### src/rtl/timer_ctrl_pkg.sv
// Shared definitions for the programmable timer.
//   - register addresses on the 2-bit I/O select
//   - overflow/reload state encoding
//   - TAC tap-select table mapping tac[1:0] to a divider bit
package timer_ctrl_pkg;

   localparam logic [1:0] ADDR_DIV  = 2'd0;
   localparam logic [1:0] ADDR_TIMA = 2'd1;
   localparam logic [1:0] ADDR_TMA  = 2'd2;
   localparam logic [1:0] ADDR_TAC  = 2'd3;

   typedef enum logic [1:0] {
      StRun    = 2'd0,
      StOvf    = 2'd1,
      StReload = 2'd2
   } timer_state_e;

   // Divider bit watched by TIMA for each TAC rate select.
   function automatic logic [3:0] tac_tap(input logic [1:0] sel);
      logic [3:0] bit_idx;
      case (sel)
         2'b00:   bit_idx = 4'd9;
         2'b01:   bit_idx = 4'd3;
         2'b10:   bit_idx = 4'd5;
         default: bit_idx = 4'd7;
      endcase
      return bit_idx;
   endfunction

endpackage

### src/rtl/timer_ctrl_div.sv
// Free-running 16-bit divider with synchronous clear, plus the TAC-selected,
// enable-gated tap that feeds the TIMA edge detector.
// Ports:
//   clk     in   system clock
//   rst_n   in   asynchronous active-low reset
//   clr     in   synchronous clear (DIV register write)
//   tac     in   [2]=enable, [1:0]=tap select
//   div_hi  out  upper divider byte, as seen by DIV reads
//   sig     out  tac[2] & divider[selected tap]
module timer_ctrl_div
   import timer_ctrl_pkg::*;
(
   input  logic       clk,
   input  logic       rst_n,
   input  logic       clr,
   input  logic [2:0] tac,
   output logic [7:0] div_hi,
   output logic       sig
);

   logic [15:0] cnt_q, cnt_d;

   always_comb begin
      cnt_d = clr ? 16'h0000 : cnt_q + 16'h0001;
   end

   always_ff @(posedge clk or negedge rst_n) begin
      if (!rst_n) begin
         cnt_q <= 16'h0000;
      end else begin
         cnt_q <= cnt_d;
      end
   end

   assign div_hi = cnt_q[15:8];
   assign sig    = tac[2] & cnt_q[tac_tap(tac[1:0])];

endmodule

### src/rtl/timer_ctrl.sv
// CPU-visible programmable timer: DIV, TIMA, TMA and TAC byte registers.
// TIMA counts falling edges of a TAC-selected divider tap. On overflow TIMA
// reads 00 for RELOAD_DELAY clocks, then reloads from TMA and pulses irq.
// Ports:
//   clk      in   system clock
//   rst_n    in   asynchronous active-low reset
//   addr     in   register select: 0=DIV 1=TIMA 2=TMA 3=TAC
//   wr_en    in   write strobe, sampled on the rising edge
//   wr_data  in   write data
//   rd_data  out  combinational read of the selected register
//   irq      out  one-clock timer interrupt pulse
module timer_ctrl
   import timer_ctrl_pkg::*;
#(
   parameter int unsigned RELOAD_DELAY = 4
) (
   input  logic       clk,
   input  logic       rst_n,
   input  logic [1:0] addr,
   input  logic       wr_en,
   input  logic [7:0] wr_data,
   output logic [7:0] rd_data,
   output logic       irq
);

   localparam int unsigned     DlyW    = (RELOAD_DELAY > 1) ? $clog2(RELOAD_DELAY) : 1;
   localparam logic [DlyW-1:0] DlyInit = DlyW'(RELOAD_DELAY - 1);

   timer_state_e    state_q, state_d;
   logic [DlyW-1:0] dly_q, dly_d;
   logic [7:0]      tima_q, tima_d;
   logic [7:0]      tma_q, tma_d;
   logic [2:0]      tac_q, tac_d;
   logic            irq_q, irq_d;
   logic            sig_q;

   logic       sig;
   logic       tick;
   logic [7:0] div_hi;
   logic       wr_div, wr_tima, wr_tma, wr_tac;

   assign wr_div  = wr_en && (addr == ADDR_DIV);
   assign wr_tima = wr_en && (addr == ADDR_TIMA);
   assign wr_tma  = wr_en && (addr == ADDR_TMA);
   assign wr_tac  = wr_en && (addr == ADDR_TAC);

   timer_ctrl_div u_div (
      .clk    (clk),
      .rst_n  (rst_n),
      .clr    (wr_div),
      .tac    (tac_q),
      .div_hi (div_hi),
      .sig    (sig)
   );

   // Falling edge of the gated tap. A DIV clear, tap change or disable while
   // the tap is high also counts as an edge.
   assign tick = sig_q & ~sig;

   always_comb begin
      state_d = state_q;
      dly_d   = dly_q;
      tima_d  = tima_q;
      tma_d   = wr_tma ? wr_data : tma_q;
      tac_d   = wr_tac ? wr_data[2:0] : tac_q;
      irq_d   = 1'b0;

      case (state_q)
         StRun: begin
            // A TIMA write beats a coincident tick.
            if (wr_tima) begin
               tima_d = wr_data;
            end else if (tick) begin
               if (tima_q == 8'hFF) begin
                  tima_d  = 8'h00;
                  dly_d   = DlyInit;
                  state_d = StOvf;
               end else begin
                  tima_d = tima_q + 8'h01;
               end
            end
         end
         StOvf: begin
            if (wr_tima) begin
               // CPU write cancels the pending reload and interrupt.
               tima_d  = wr_data;
               state_d = StRun;
            end else if (dly_q == '0) begin
               // Reload uses TMA including a same-cycle TMA write.
               tima_d  = tma_d;
               irq_d   = 1'b1;
               state_d = StReload;
            end else begin
               dly_d = dly_q - DlyW'(1);
            end
         end
         StReload: begin
            // TIMA already holds TMA; a TMA write here lands in both.
            if (wr_tma) begin
               tima_d = wr_data;
            end
            state_d = StRun;
         end
         default: begin
            state_d = StRun;
         end
      endcase
   end

   always_ff @(posedge clk or negedge rst_n) begin
      if (!rst_n) begin
         state_q <= StRun;
         dly_q   <= '0;
         tima_q  <= 8'h00;
         tma_q   <= 8'h00;
         tac_q   <= 3'b000;
         irq_q   <= 1'b0;
         sig_q   <= 1'b0;
      end else begin
         state_q <= state_d;
         dly_q   <= dly_d;
         tima_q  <= tima_d;
         tma_q   <= tma_d;
         tac_q   <= tac_d;
         irq_q   <= irq_d;
         sig_q   <= sig;
      end
   end

   always_comb begin
      rd_data = 8'h00;
      case (addr)
         ADDR_DIV:  rd_data = div_hi;
         ADDR_TIMA: rd_data = tima_q;
         ADDR_TMA:  rd_data = tma_q;
         default:   rd_data = {5'b11111, tac_q};
      endcase
   end

   assign irq = irq_q;

endmodule

### config.mk
export PLATFORM = ihp-sg13g2
export DESIGN_NAME = timer_ctrl
export DESIGN_NICKNAME = d
export VERILOG_FILES = /design/src/rtl/timer_ctrl_pkg.sv /design/src/rtl/timer_ctrl_div.sv /design/src/rtl/timer_ctrl.sv
export SDC_FILE = /design/constraint.sdc
export NUM_CORES = 1
export LEC_CHECK = 0
export ABC_AREA = 1
export CAP_MARGIN = 30
export CELL_PAD_IN_SITES_DETAIL_PLACEMENT = 1
export CELL_PAD_IN_SITES_GLOBAL_PLACEMENT = 1
export CORE_MARGIN = 25
export CORE_UTILIZATION = 41
export DETAILED_ROUTE_END_ITERATION = 10
export DONT_BUFFER_PORTS = 1
export PLACE_DENSITY = 0.75
export SYNTH_ARGS = -nofsm -noshare
export SYNTH_HDL_FRONTEND = slang
export SYNTH_SLANG_ARGS = --single-unit
### constraint.sdc
create_clock -name clk -period 1.6 [get_ports clk]
set_input_delay 0.16 -clock clk [delete_from_list [all_inputs] [get_ports clk]]
set_output_delay 0.16 -clock clk [all_outputs]
set_load 0.02 [all_outputs]
==> impl_metrics.toml, run 1 <==
[run_status]
status = "finished clean"

[grt]
grt_pass1_wl_mm = 11.4
gr-total-overflow = 0
antenna_found_initial = 0
grt_max_degree = 42
grt_pass1_vias = 1835
globalRouteTotalUtil_pct = 4.79

[detailed_routing]
wl_mm = 7.28
dr.first_iter.drc_count = 94
drc = 0
route.metal3.wl_mm = 3.04
wl_metal4_um = 149
drt-metal2-wl_mm = 4.09
dr.max_layer_used = "Metal4"
drt-wirelength-per-cell_um = 25.6
postRouteAntennaNets = 0
firstDrtPassIters = 4
vias = 1767
via_per_inst = 6.22

[cells_and_area]
stdcell_count = 284
antenna_cells = 0
nNetsFinal = 292
stdcell_area_sq_um = 4050
layout-drive-gt1-share_pct = 5.99
syn_to_final_growth_pct = 4.50

[synth]
yosysMostFrequentCell = "inv_1"
yosys.area.top_type = "dfrbpq_1"
syn_area_sq_um = 3870
ys_warn_count = 1
synth_area_leaders = "dfrbpq_1 (52%), nand2_1 (7.7%), nor2_1 (6.6%), inv_1 (6.2%), o21ai_1 (5.4%)"
synthesis.instances = 264
synth_commonest_cells = "inv_1 (44), dfrbpq_1 (41), nand2_1 (41), nor2_1 (35), o21ai_1 (23)"
ys_seq_area_share_pct = 51.9
syn_nets = 277
synth-seq-cells = 41
synth.distinct_cells = 21
avgSynthCellArea_sq_um = 14.7
dominantRegCellSynth = "dfrbpq_1"
synth_top_area_share_pct = 51.9

[cts]
cts_num_sinks = 41
holdBufCountCts = 0
numCtsBuffers = 9
cts_tree = "built"
clock_latency_ns = 0.23
htreeDepth = 3
clk_transition_reported_paths_ns = 0.05
cts.path.max_buffers = 2
ctsRootBufferMaster = "buf_4"
cts_resized = 0

[die]
taps = 0
die_area_sq_um = 21700
core_sq_um = 9120
start_util_pct = 42.5
die_height_um = 147
row_count = 25
fp.dieW_um = 147
io_pins = 22

[timing]
period_share_pct = 94.2
worst_slack_ns = 0.0920
setup_viol = 0
finalSetupTns_ns = 0
fin_worst_skew_ns = 0.00762
worst_pin_slew_ns = 0.308
finalMaxSlewViolations = 0
fin_crit_ns = 1.51
hold_viol = 0
drv_fanout = 0
max_freq_ghz = 0.663
slew_headroom_pct = 87.7

[worst_setup_path]
critPathKind = "reg2reg"
required_ns = 1.71
crit_fanout = 4
crit_path_start_kind = "flip-flop"
cp_data_arrival_time_ns = 1.62
rr_endpoint = "u_div.cnt_q[15]$_DFF_PN0_"
end_kind = "flip-flop"
timing.rr.start = "u_div.cnt_q[0]$_DFF_PN0_"
r2r_slack_ns = 0.09
crit_path_start = "u_div.cnt_q[0]$_DFF_PN0_"
worstRegToRegCells = 9

[placed_design]
dpl.hpwl_mm = 5.58
detailed_place.area_sq_um = 3860
place_congestion = 0.462
dp_cells = 266
port_buffers = 0
place_ws_ns = 0.0970

[worst_hold_path]
hp-class = "in2async"

[pwr]
pwr_density_cell_nw_per_um2 = 620
total_leakage_power_nw = 299
worst_ir_drop_vdd_mv = 9.88

[flow_run]
cap_violations = 0
[kinds of logic after synthesis]
logic type             after synthesis  synth area share [%]
flip-flops                          41                  51.9
multiplexers                         5                  2.34
buffers and inverters               48                  7.54
AO/OA/AOI/OAI                       52                  13.2
AND/OR/NAND/NOR                    118                  25.1
[metal layers]
| metal | vias up | GRT usage [%] |
|---|---|---|
| Metal2 | 795 | 12.4 |
| Metal1 | 942 | - |
| Metal3 | 30 | 7.26 |
| Metal5 | - | 0 |
| Metal4 | 0 | 0.127 |
[metrics by stage]
stage	power, mW	hold WS, ns	util (%)
after floorplan	1.97	0.250	-
after global placement	2.05	0.256	42.4
after detailed placement	2.06	0.260	42.4
after CTS	2.53	0.0317	44.2
after global routing	2.62	0.00905	44.4
final	2.51	0.0233	44.4
[power breakdown]
part / switching, mW / total, mW / internal [mW]
Sequential: 0.0748 / 1.69 / 1.61
Combinational: 0.225 / 0.354 / 0.130
Clock: 0.249 / 0.470 / 0.220
Total: 0.549 / 2.51 / 1.96
[final cells by class]
cell class              count  area [sq um]
clock buffers               9           131
clock inverters             7          38.1
fillers                   676          5070
inverters                  44           240
multi-input cells         175          1570
flip-flops and latches     41          2010
repair buffers              8          58.1
[sequential cells by signal, summed over array words and instances, names as in the netlist]
register,flops
state_q,2
dly_q,2
tac_q,3
u_div.cnt_q,16
tma_q,8
tima_q,8
sig_q,1
irq,1
[worst max-delay path, cell delays in order, from the launching register on]
cell and delay, ns:
dfrbpq_1 0.21, nand2_2 0.08, nor3_2 0.12, nand4_1 0.22, nor3_2 0.18, nand4_1 0.20, nor3_2 0.17, nand2_2 0.08
nand2_2 0.04, nor2b_2 0.09
[layout by cell type (no fill, tap or decap), drive strengths merged]
cell type and count:
nand3 11, inv 51, buf 17, mux2 5
a22oi 15, nor2b 3, a21o 2, a21oi 11
a221oi 1, dfrbpq 41, nor2 35, o21ai 23
nand2 45, nand2b 3, nor3 18, nand4 3
[worst max-delay path by stage]
stage                     slack (ns)                        end  cells after the start
after floorplan                 0.30  u_div.cnt_q[15]$_DFF_PN0_                      9
after detailed placement         0.1  u_div.cnt_q[15]$_DFF_PN0_                      9
after global placement          0.19  u_div.cnt_q[15]$_DFF_PN0_                      9
final                           0.09  u_div.cnt_q[15]$_DFF_PN0_                      9
after global routing           -0.06  u_div.cnt_q[15]$_DFF_PN0_                      9
after CTS                       0.08  u_div.cnt_q[15]$_DFF_PN0_                      9
[what timing repair did]
action	in CTS	in global routing
setup buffers	0	2
setup endpoints to repair	0	2
endpoints found under the hold margin	0	0
Note: power is estimated with default switching activity, not from simulation.
==> inputs of run 2 (changes only) <==
ABC_AREA = unset   (was 1)
PLACE_DENSITY = 0.73   (was 0.75)
==> run 2 against run 1 <==
  * Clock-buffer cell count is the same
  * Highest routed layer unchanged
  * Critical endpoint is now tima_q[1]$_DFFE_PN0P_
  * Combinational power grew 5%
  * Global-route usage grew 0.30 points
  * Largest cell class unchanged
  * Wire length grew 4.7%
==> impl_metrics.toml, run 2 <==
[cells_and_area]
largest-register = "u_div.cnt_q"
antenna_cells = 0
nNetsFinal = 263
syn_to_final_growth_pct = 4.72
layout-drive-gt1-share_pct = 4.71
reg.largest.list = "u_div.cnt_q (16), tima_q (8), tma_q (8)"
stdcell_count = 255
largest_reg_flops = 16
most-common-layout-cells = "dfrbpq_1 (41), nor2_1 (27), inv_1 (20), o21ai_1 (20), nand2_1 (19)"
final_common_cell = "dfrbpq_1"

[synth]
synth_top_area_share_pct = 49.8
syn_nets = 249
syn_area_sq_um = 4040
yosysMostFrequentCell = "dfrbpq_1"
dominantRegCellSynth = "dfrbpq_1"
synth-seq-cells = 41
ys_seq_area_share_pct = 49.8
synth.distinct_cells = 28
synth_area_leaders = "dfrbpq_1 (50%), mux2_1 (5.8%), nor2_1 (4.9%), o21ai_1 (4.5%), nand2_1 (3.4%)"
avgSynthCellArea_sq_um = 17.1
synth_commonest_cells = "dfrbpq_1 (41), nor2_1 (27), o21ai_1 (20), nand2_1 (19)"
yosys.area.top_type = "dfrbpq_1"
synthesis.instances = 236
ys_warn_count = 1

[timing]
period_share_pct = 83.6
fin_crit_ns = 1.34
finalMaxSlewViolations = 0
drv_fanout = 0
hold_viol = 0
fin_worst_skew_ns = 0.00765
finalSetupTns_ns = 0
worst_pin_slew_ns = 0.355
slew_headroom_pct = 85.8
rsz0062_at_grt = "false"
setup_viol = 0
max_freq_ghz = 0.748

[worst_setup_path]
end_kind = "flip-flop"
cp_data_arrival_time_ns = 1.46
critPathKind = "reg2reg"
required_ns = 1.72
crit_path_start_kind = "flip-flop"
crit_fanout = 7

[grt]
grtUsagemetal2_pct = 13.3
grt_pass1_wl_mm = 12.3
globalRouteTotalUtil_pct = 5.09
grt_pass1_vias = 1869
antenna_found_initial = 0
busiest_layer = "Metal2"
grt_max_degree = 42
use_metal3_pct = 7.69
grt_util_metal4_pct = 0
gr-total-overflow = 0

[flow_run]
cap_violations = 0

[pwr]
total_leakage_power_nw = 313
pwr_density_cell_nw_per_um2 = 621
power_mw = 2.62
worst_ir_drop_vdd_mv = 4.18

[die]
die_height_um = 149
start_util_pct = 43.4
fp.dieW_um = 149
core_sq_um = 9300
taps = 0
row_count = 25
io_pins = 22
die_area_sq_um = 22300

[cts]
holdBufCountCts = 0
numCtsBuffers = 9
cts_resized = 0
clock_latency_ns = 0.23
clk_transition_reported_paths_ns = 0.05
ctsRootBufferMaster = "buf_4"
cts_tree = "built"
cts_setup_buffers = 0
htreeDepth = 3
cts.path.max_buffers = 2
cts_num_sinks = 41

[worst_hold_path]
hp-class = "in2async"

[detailed_routing]
firstDrtPassIters = 4
drc = 0
via_per_inst = 6.76
wl_mm = 7.62
vias = 1724
drt-wirelength-per-cell_um = 29.9
postRouteAntennaNets = 0
dr.first_iter.drc_count = 80

[placed_design]
dp_cells = 239
place_congestion = 0.471
port_buffers = 0
dpl.hpwl_mm = 5.75

[run_status]
status = "finished clean"
## run 2: path summary, 6_finish.rpt
check | depth (start not counted) | slack [ns] | end | start
worst max register to register | 7 | 0.26 | tima_q[1]$_DFFE_PN0P_ | tac_q[0]$_DFFE_PN0P_
worst min register to register | 1 | 0.32 | dly_q[0]$_DFFE_PN0P_ | dly_q[0]$_DFFE_PN0P_
min in group clk | 1 | 0.05 | tma_q[1]$_DFF_PN0_ | wr_data[1]
worst min-delay path | 0 | 0.03 | sig_q$_DFF_PN0_ | rst_n
worst max-delay path | 7 | 0.26 | tima_q[1]$_DFFE_PN0P_ | tac_q[0]$_DFFE_PN0P_
max in group asynchronous | 0 | 1.54 | tma_q[3]$_DFF_PN0_ | rst_n
## run 2: routing by layer
layer / up-vias / wire (um)
Metal4: 0 / 38
Metal5: - / 0
Metal1: 903 / -
Metal2: 810 / 4310
Metal3: 11 / 3270
## run 2: cells by family (layout without fill, tap and decap cells)
kind of cell	count (synthesis)	after routing	synth area share, %
compound gates	45	45	11.5
mux	16	16	8.67
buf+inv	22	41	3.55
flops	41	41	49.8
simple gates	96	96	20.8
xor+xnor	16	16	5.75
## run 2: area by class of cell
class | count | area, sq um
fillers | 633 | 5070
flip-flops and latches | 41 | 2010
multi-input cells | 173 | 1890
clock buffers | 9 | 131
repair buffers | 12 | 94.3
inverters | 13 | 70.8
clock inverters | 7 | 38.1
## run 2: critical path: stages, from the launching register on
cell,delay (ns)
dfrbpq_1,0.23
mux2_1,0.18
nand3b_1,0.06
a21oi_1,0.08
nand3b_1,0.30
buf_1,0.19
o21ai_1,0.12
o21ai_1,0.06
## run 2: where the power goes
part	internal, mW	switching [mW]
clock network	0.220	0.249
registers	1.66	0.125
logic	0.168	0.205
total	2.05	0.579
## run 2: metrics by stage
stage / setup WS, ns / hold WS, ns / utilization [%] / instance area (sq um)
6_report: 0.263 / 0.0271 / 45.5 / 4230
5_1_grt: 0.167 / 0.0168 / 45.5 / 4230
4_1_cts: 0.269 / 0.0378 / 45.5 / 4230
3_5_place_dp: 0.270 / 0.287 / 43.6 / 4060
3_3_place_gp: 0.267 / 0.287 / 43.6 / 4060
2_1_floorplan: 0.333 / 0.257 / - / 4040
==> inputs of run 3 (changes only) <==
clock period = 1.3 ns   (was 1.6 ns; I/O delays follow)
==> run 3 against run 2 <==
  * The run now ends with max-fanout violations unresolved
  * Critical endpoint is now tima_q[3]$_DFFE_PN0P_
  * Final area is 4.1% higher
  * Clock power is 23% higher
  * Non-clock buffer count is 13 higher
  * Sequential cell count stayed put
  * Combinational power is 44% higher
  * First-iteration DRC count is 14% higher
  * Die area stayed put
==> impl_metrics.toml, run 3 (synthesis results as in run 2) <==
[die]
fp.dieW_um = 149
die_height_um = 149
io_pins = 22
start_util_pct = 43.4
taps = 0
row_count = 25
die_area_sq_um = 22300
core_sq_um = 9300

[grt]
grt_pass1_wl_mm = 12.7
gr-total-overflow = 0
grt_pass1_vias = 1912
globalRouteTotalUtil_pct = 5.25
antenna_found_initial = 0
grt_max_degree = 42

[worst_hold_path]
hp-class = "in2reg"
holdPathEnd = "tma_q[1]$_DFF_PN0_"
hp-start = "wr_data[1]"
min_path_cells = 1

[cells_and_area]
fillCellCount = 607
largest_reg_flops = 16
nNetsFinal = 276
most-common-layout-cells = "dfrbpq_1 (40), nor2_1 (27), inv_1 (20), o21ai_1 (20), nand2_1 (19)"
stdcell_count = 268
layout-drive-gt1-share_pct = 6.34
stdcell_area_sq_um = 4400
syn_to_final_growth_pct = 8.99
largest-register = "u_div.cnt_q"
final_common_cell = "dfrbpq_1"
reg.largest.list = "u_div.cnt_q (16), tima_q (8), tma_q (8)"
antenna_cells = 0

[worst_setup_path]
worstRegToRegCells = 6
timing.rr.start = "state_q[1]$_DFFE_PN0P_"
cp_data_arrival_time_ns = 1.29
r2r_slack_ns = 0.11
required_ns = 1.39
crit_path_start_kind = "flip-flop"
crit_fanout = 6
critPathKind = "reg2reg"
end_kind = "flip-flop"
rr_endpoint = "tima_q[3]$_DFFE_PN0P_"

[detailed_routing]
via_per_inst = 6.63
dr.max_layer_used = "Metal4"
postRouteAntennaNets = 0
drt-metal2-wl_mm = 4.63
route.metal3.wl_mm = 3.35
wl_metal4_um = 116
firstDrtPassIters = 4
dr.first_iter.drc_count = 91
drt-wirelength-per-cell_um = 30.2
drc = 0
wl_mm = 8.09
vias = 1776

[cts]
cts.path.max_buffers = 2
numCtsBuffers = 9
clk_transition_reported_paths_ns = 0.05
htreeDepth = 3
ctsRootBufferMaster = "buf_4"
cts_num_sinks = 41
cts_tree = "built"
clock_latency_ns = 0.23

[timing]
hold_viol = 0
worst_pin_slew_ns = 0.491
slew_headroom_pct = 80.4
fin_crit_ns = 1.19
whs_ns = 0.0222
finalMaxSlewViolations = 0
period_share_pct = 91.7
max_freq_ghz = 0.839
rsz0062_at_grt = "false"
drv_fanout = 3
fin_worst_skew_ns = 0.00318
setup_viol = 0
finalSetupTns_ns = 0

[placed_design]
dpl.hpwl_mm = 5.96
place_congestion = 0.471
dp_cells = 245
detailed_place.area_sq_um = 4110
port_buffers = 0

[flow_run]
cap_violations = 0

[pwr]
total_leakage_power_nw = 306
pwr_density_cell_nw_per_um2 = 749
worst_ir_drop_vdd_mv = 4.17

[run_status]
status = "complete, but fails checks"
violations = "max-fanout violations"
[run 3: changes by cell type in the layout (fill, tap and decap cells not counted), sizes merged]
cell         previous run  this run
dlygate4sd3             0         6
buf                    21        28
[run 3: repair_timing]
action	4_1_cts	5_1_grt
endpoints found under the hold margin	0	3
endpoints found under the setup margin	0	3
hold buffers	0	6
gates resized for setup	0	3
setup buffers	0	1
[run 3: how the worst max path moves through the flow]
stage	startpoint	end
2_1_floorplan	u_div.cnt_q[0]$_DFF_PN0_	u_div.cnt_q[15]$_DFF_PN0_
3_3_place_gp	tac_q[0]$_DFFE_PN0P_	tima_q[6]$_DFFE_PN0P_
3_5_place_dp	tac_q[0]$_DFFE_PN0P_	tima_q[6]$_DFFE_PN0P_
4_1_cts	tac_q[0]$_DFFE_PN0P_	tima_q[6]$_DFFE_PN0P_
5_1_grt	dly_q[0]$_DFFE_PN0P_	tima_q[6]$_DFFE_PN0P_
6_report	state_q[1]$_DFFE_PN0P_	tima_q[3]$_DFFE_PN0P_
[run 3: critical path, stage by stage (launching register included)]
cell and delay, ns:
dfrbpq_1 0.23, inv_1 0.10, nand2_1 0.14, nor4_1 0.15, or2_1 0.20, a221oi_1 0.11, o21ai_1 0.13
[run 3: through the flow]
step	setup slack (ns)	util [%]	power (mW)
CTS	0.0674	46.0	3.28
global placement	0.121	44.2	2.68
global route	0.000209	47.3	3.46
finish	0.107	47.3	3.30
detailed placement	0.0823	44.2	2.71
floorplan	0.0331	-	2.54
[run 3: routing by layer]
metal | vias up | global-route usage [%]
Metal5 | - | 0
Metal4 | 0 | 0
Metal3 | 19 | 7.61
Metal2 | 830 | 14.2
Metal1 | 927 | -
[run 3: area by class of cell]
cell class              instances  area [sq um]  share of cell area (%)
clock buffers                   9           131                    2.97
clock inverters                 7          38.1                   0.866
flip-flops and latches         41          2010                    45.7
repair buffers                 25           254                    5.77
multi-input cells             173          1900                    43.1
inverters                      13          70.8                    1.61
[run 3: power by group]
part           switching, mW  total (mW)  internal, mW
Combinational          0.302       0.537         0.235
Clock                  0.307       0.578         0.270
Sequential             0.143        2.18          2.04
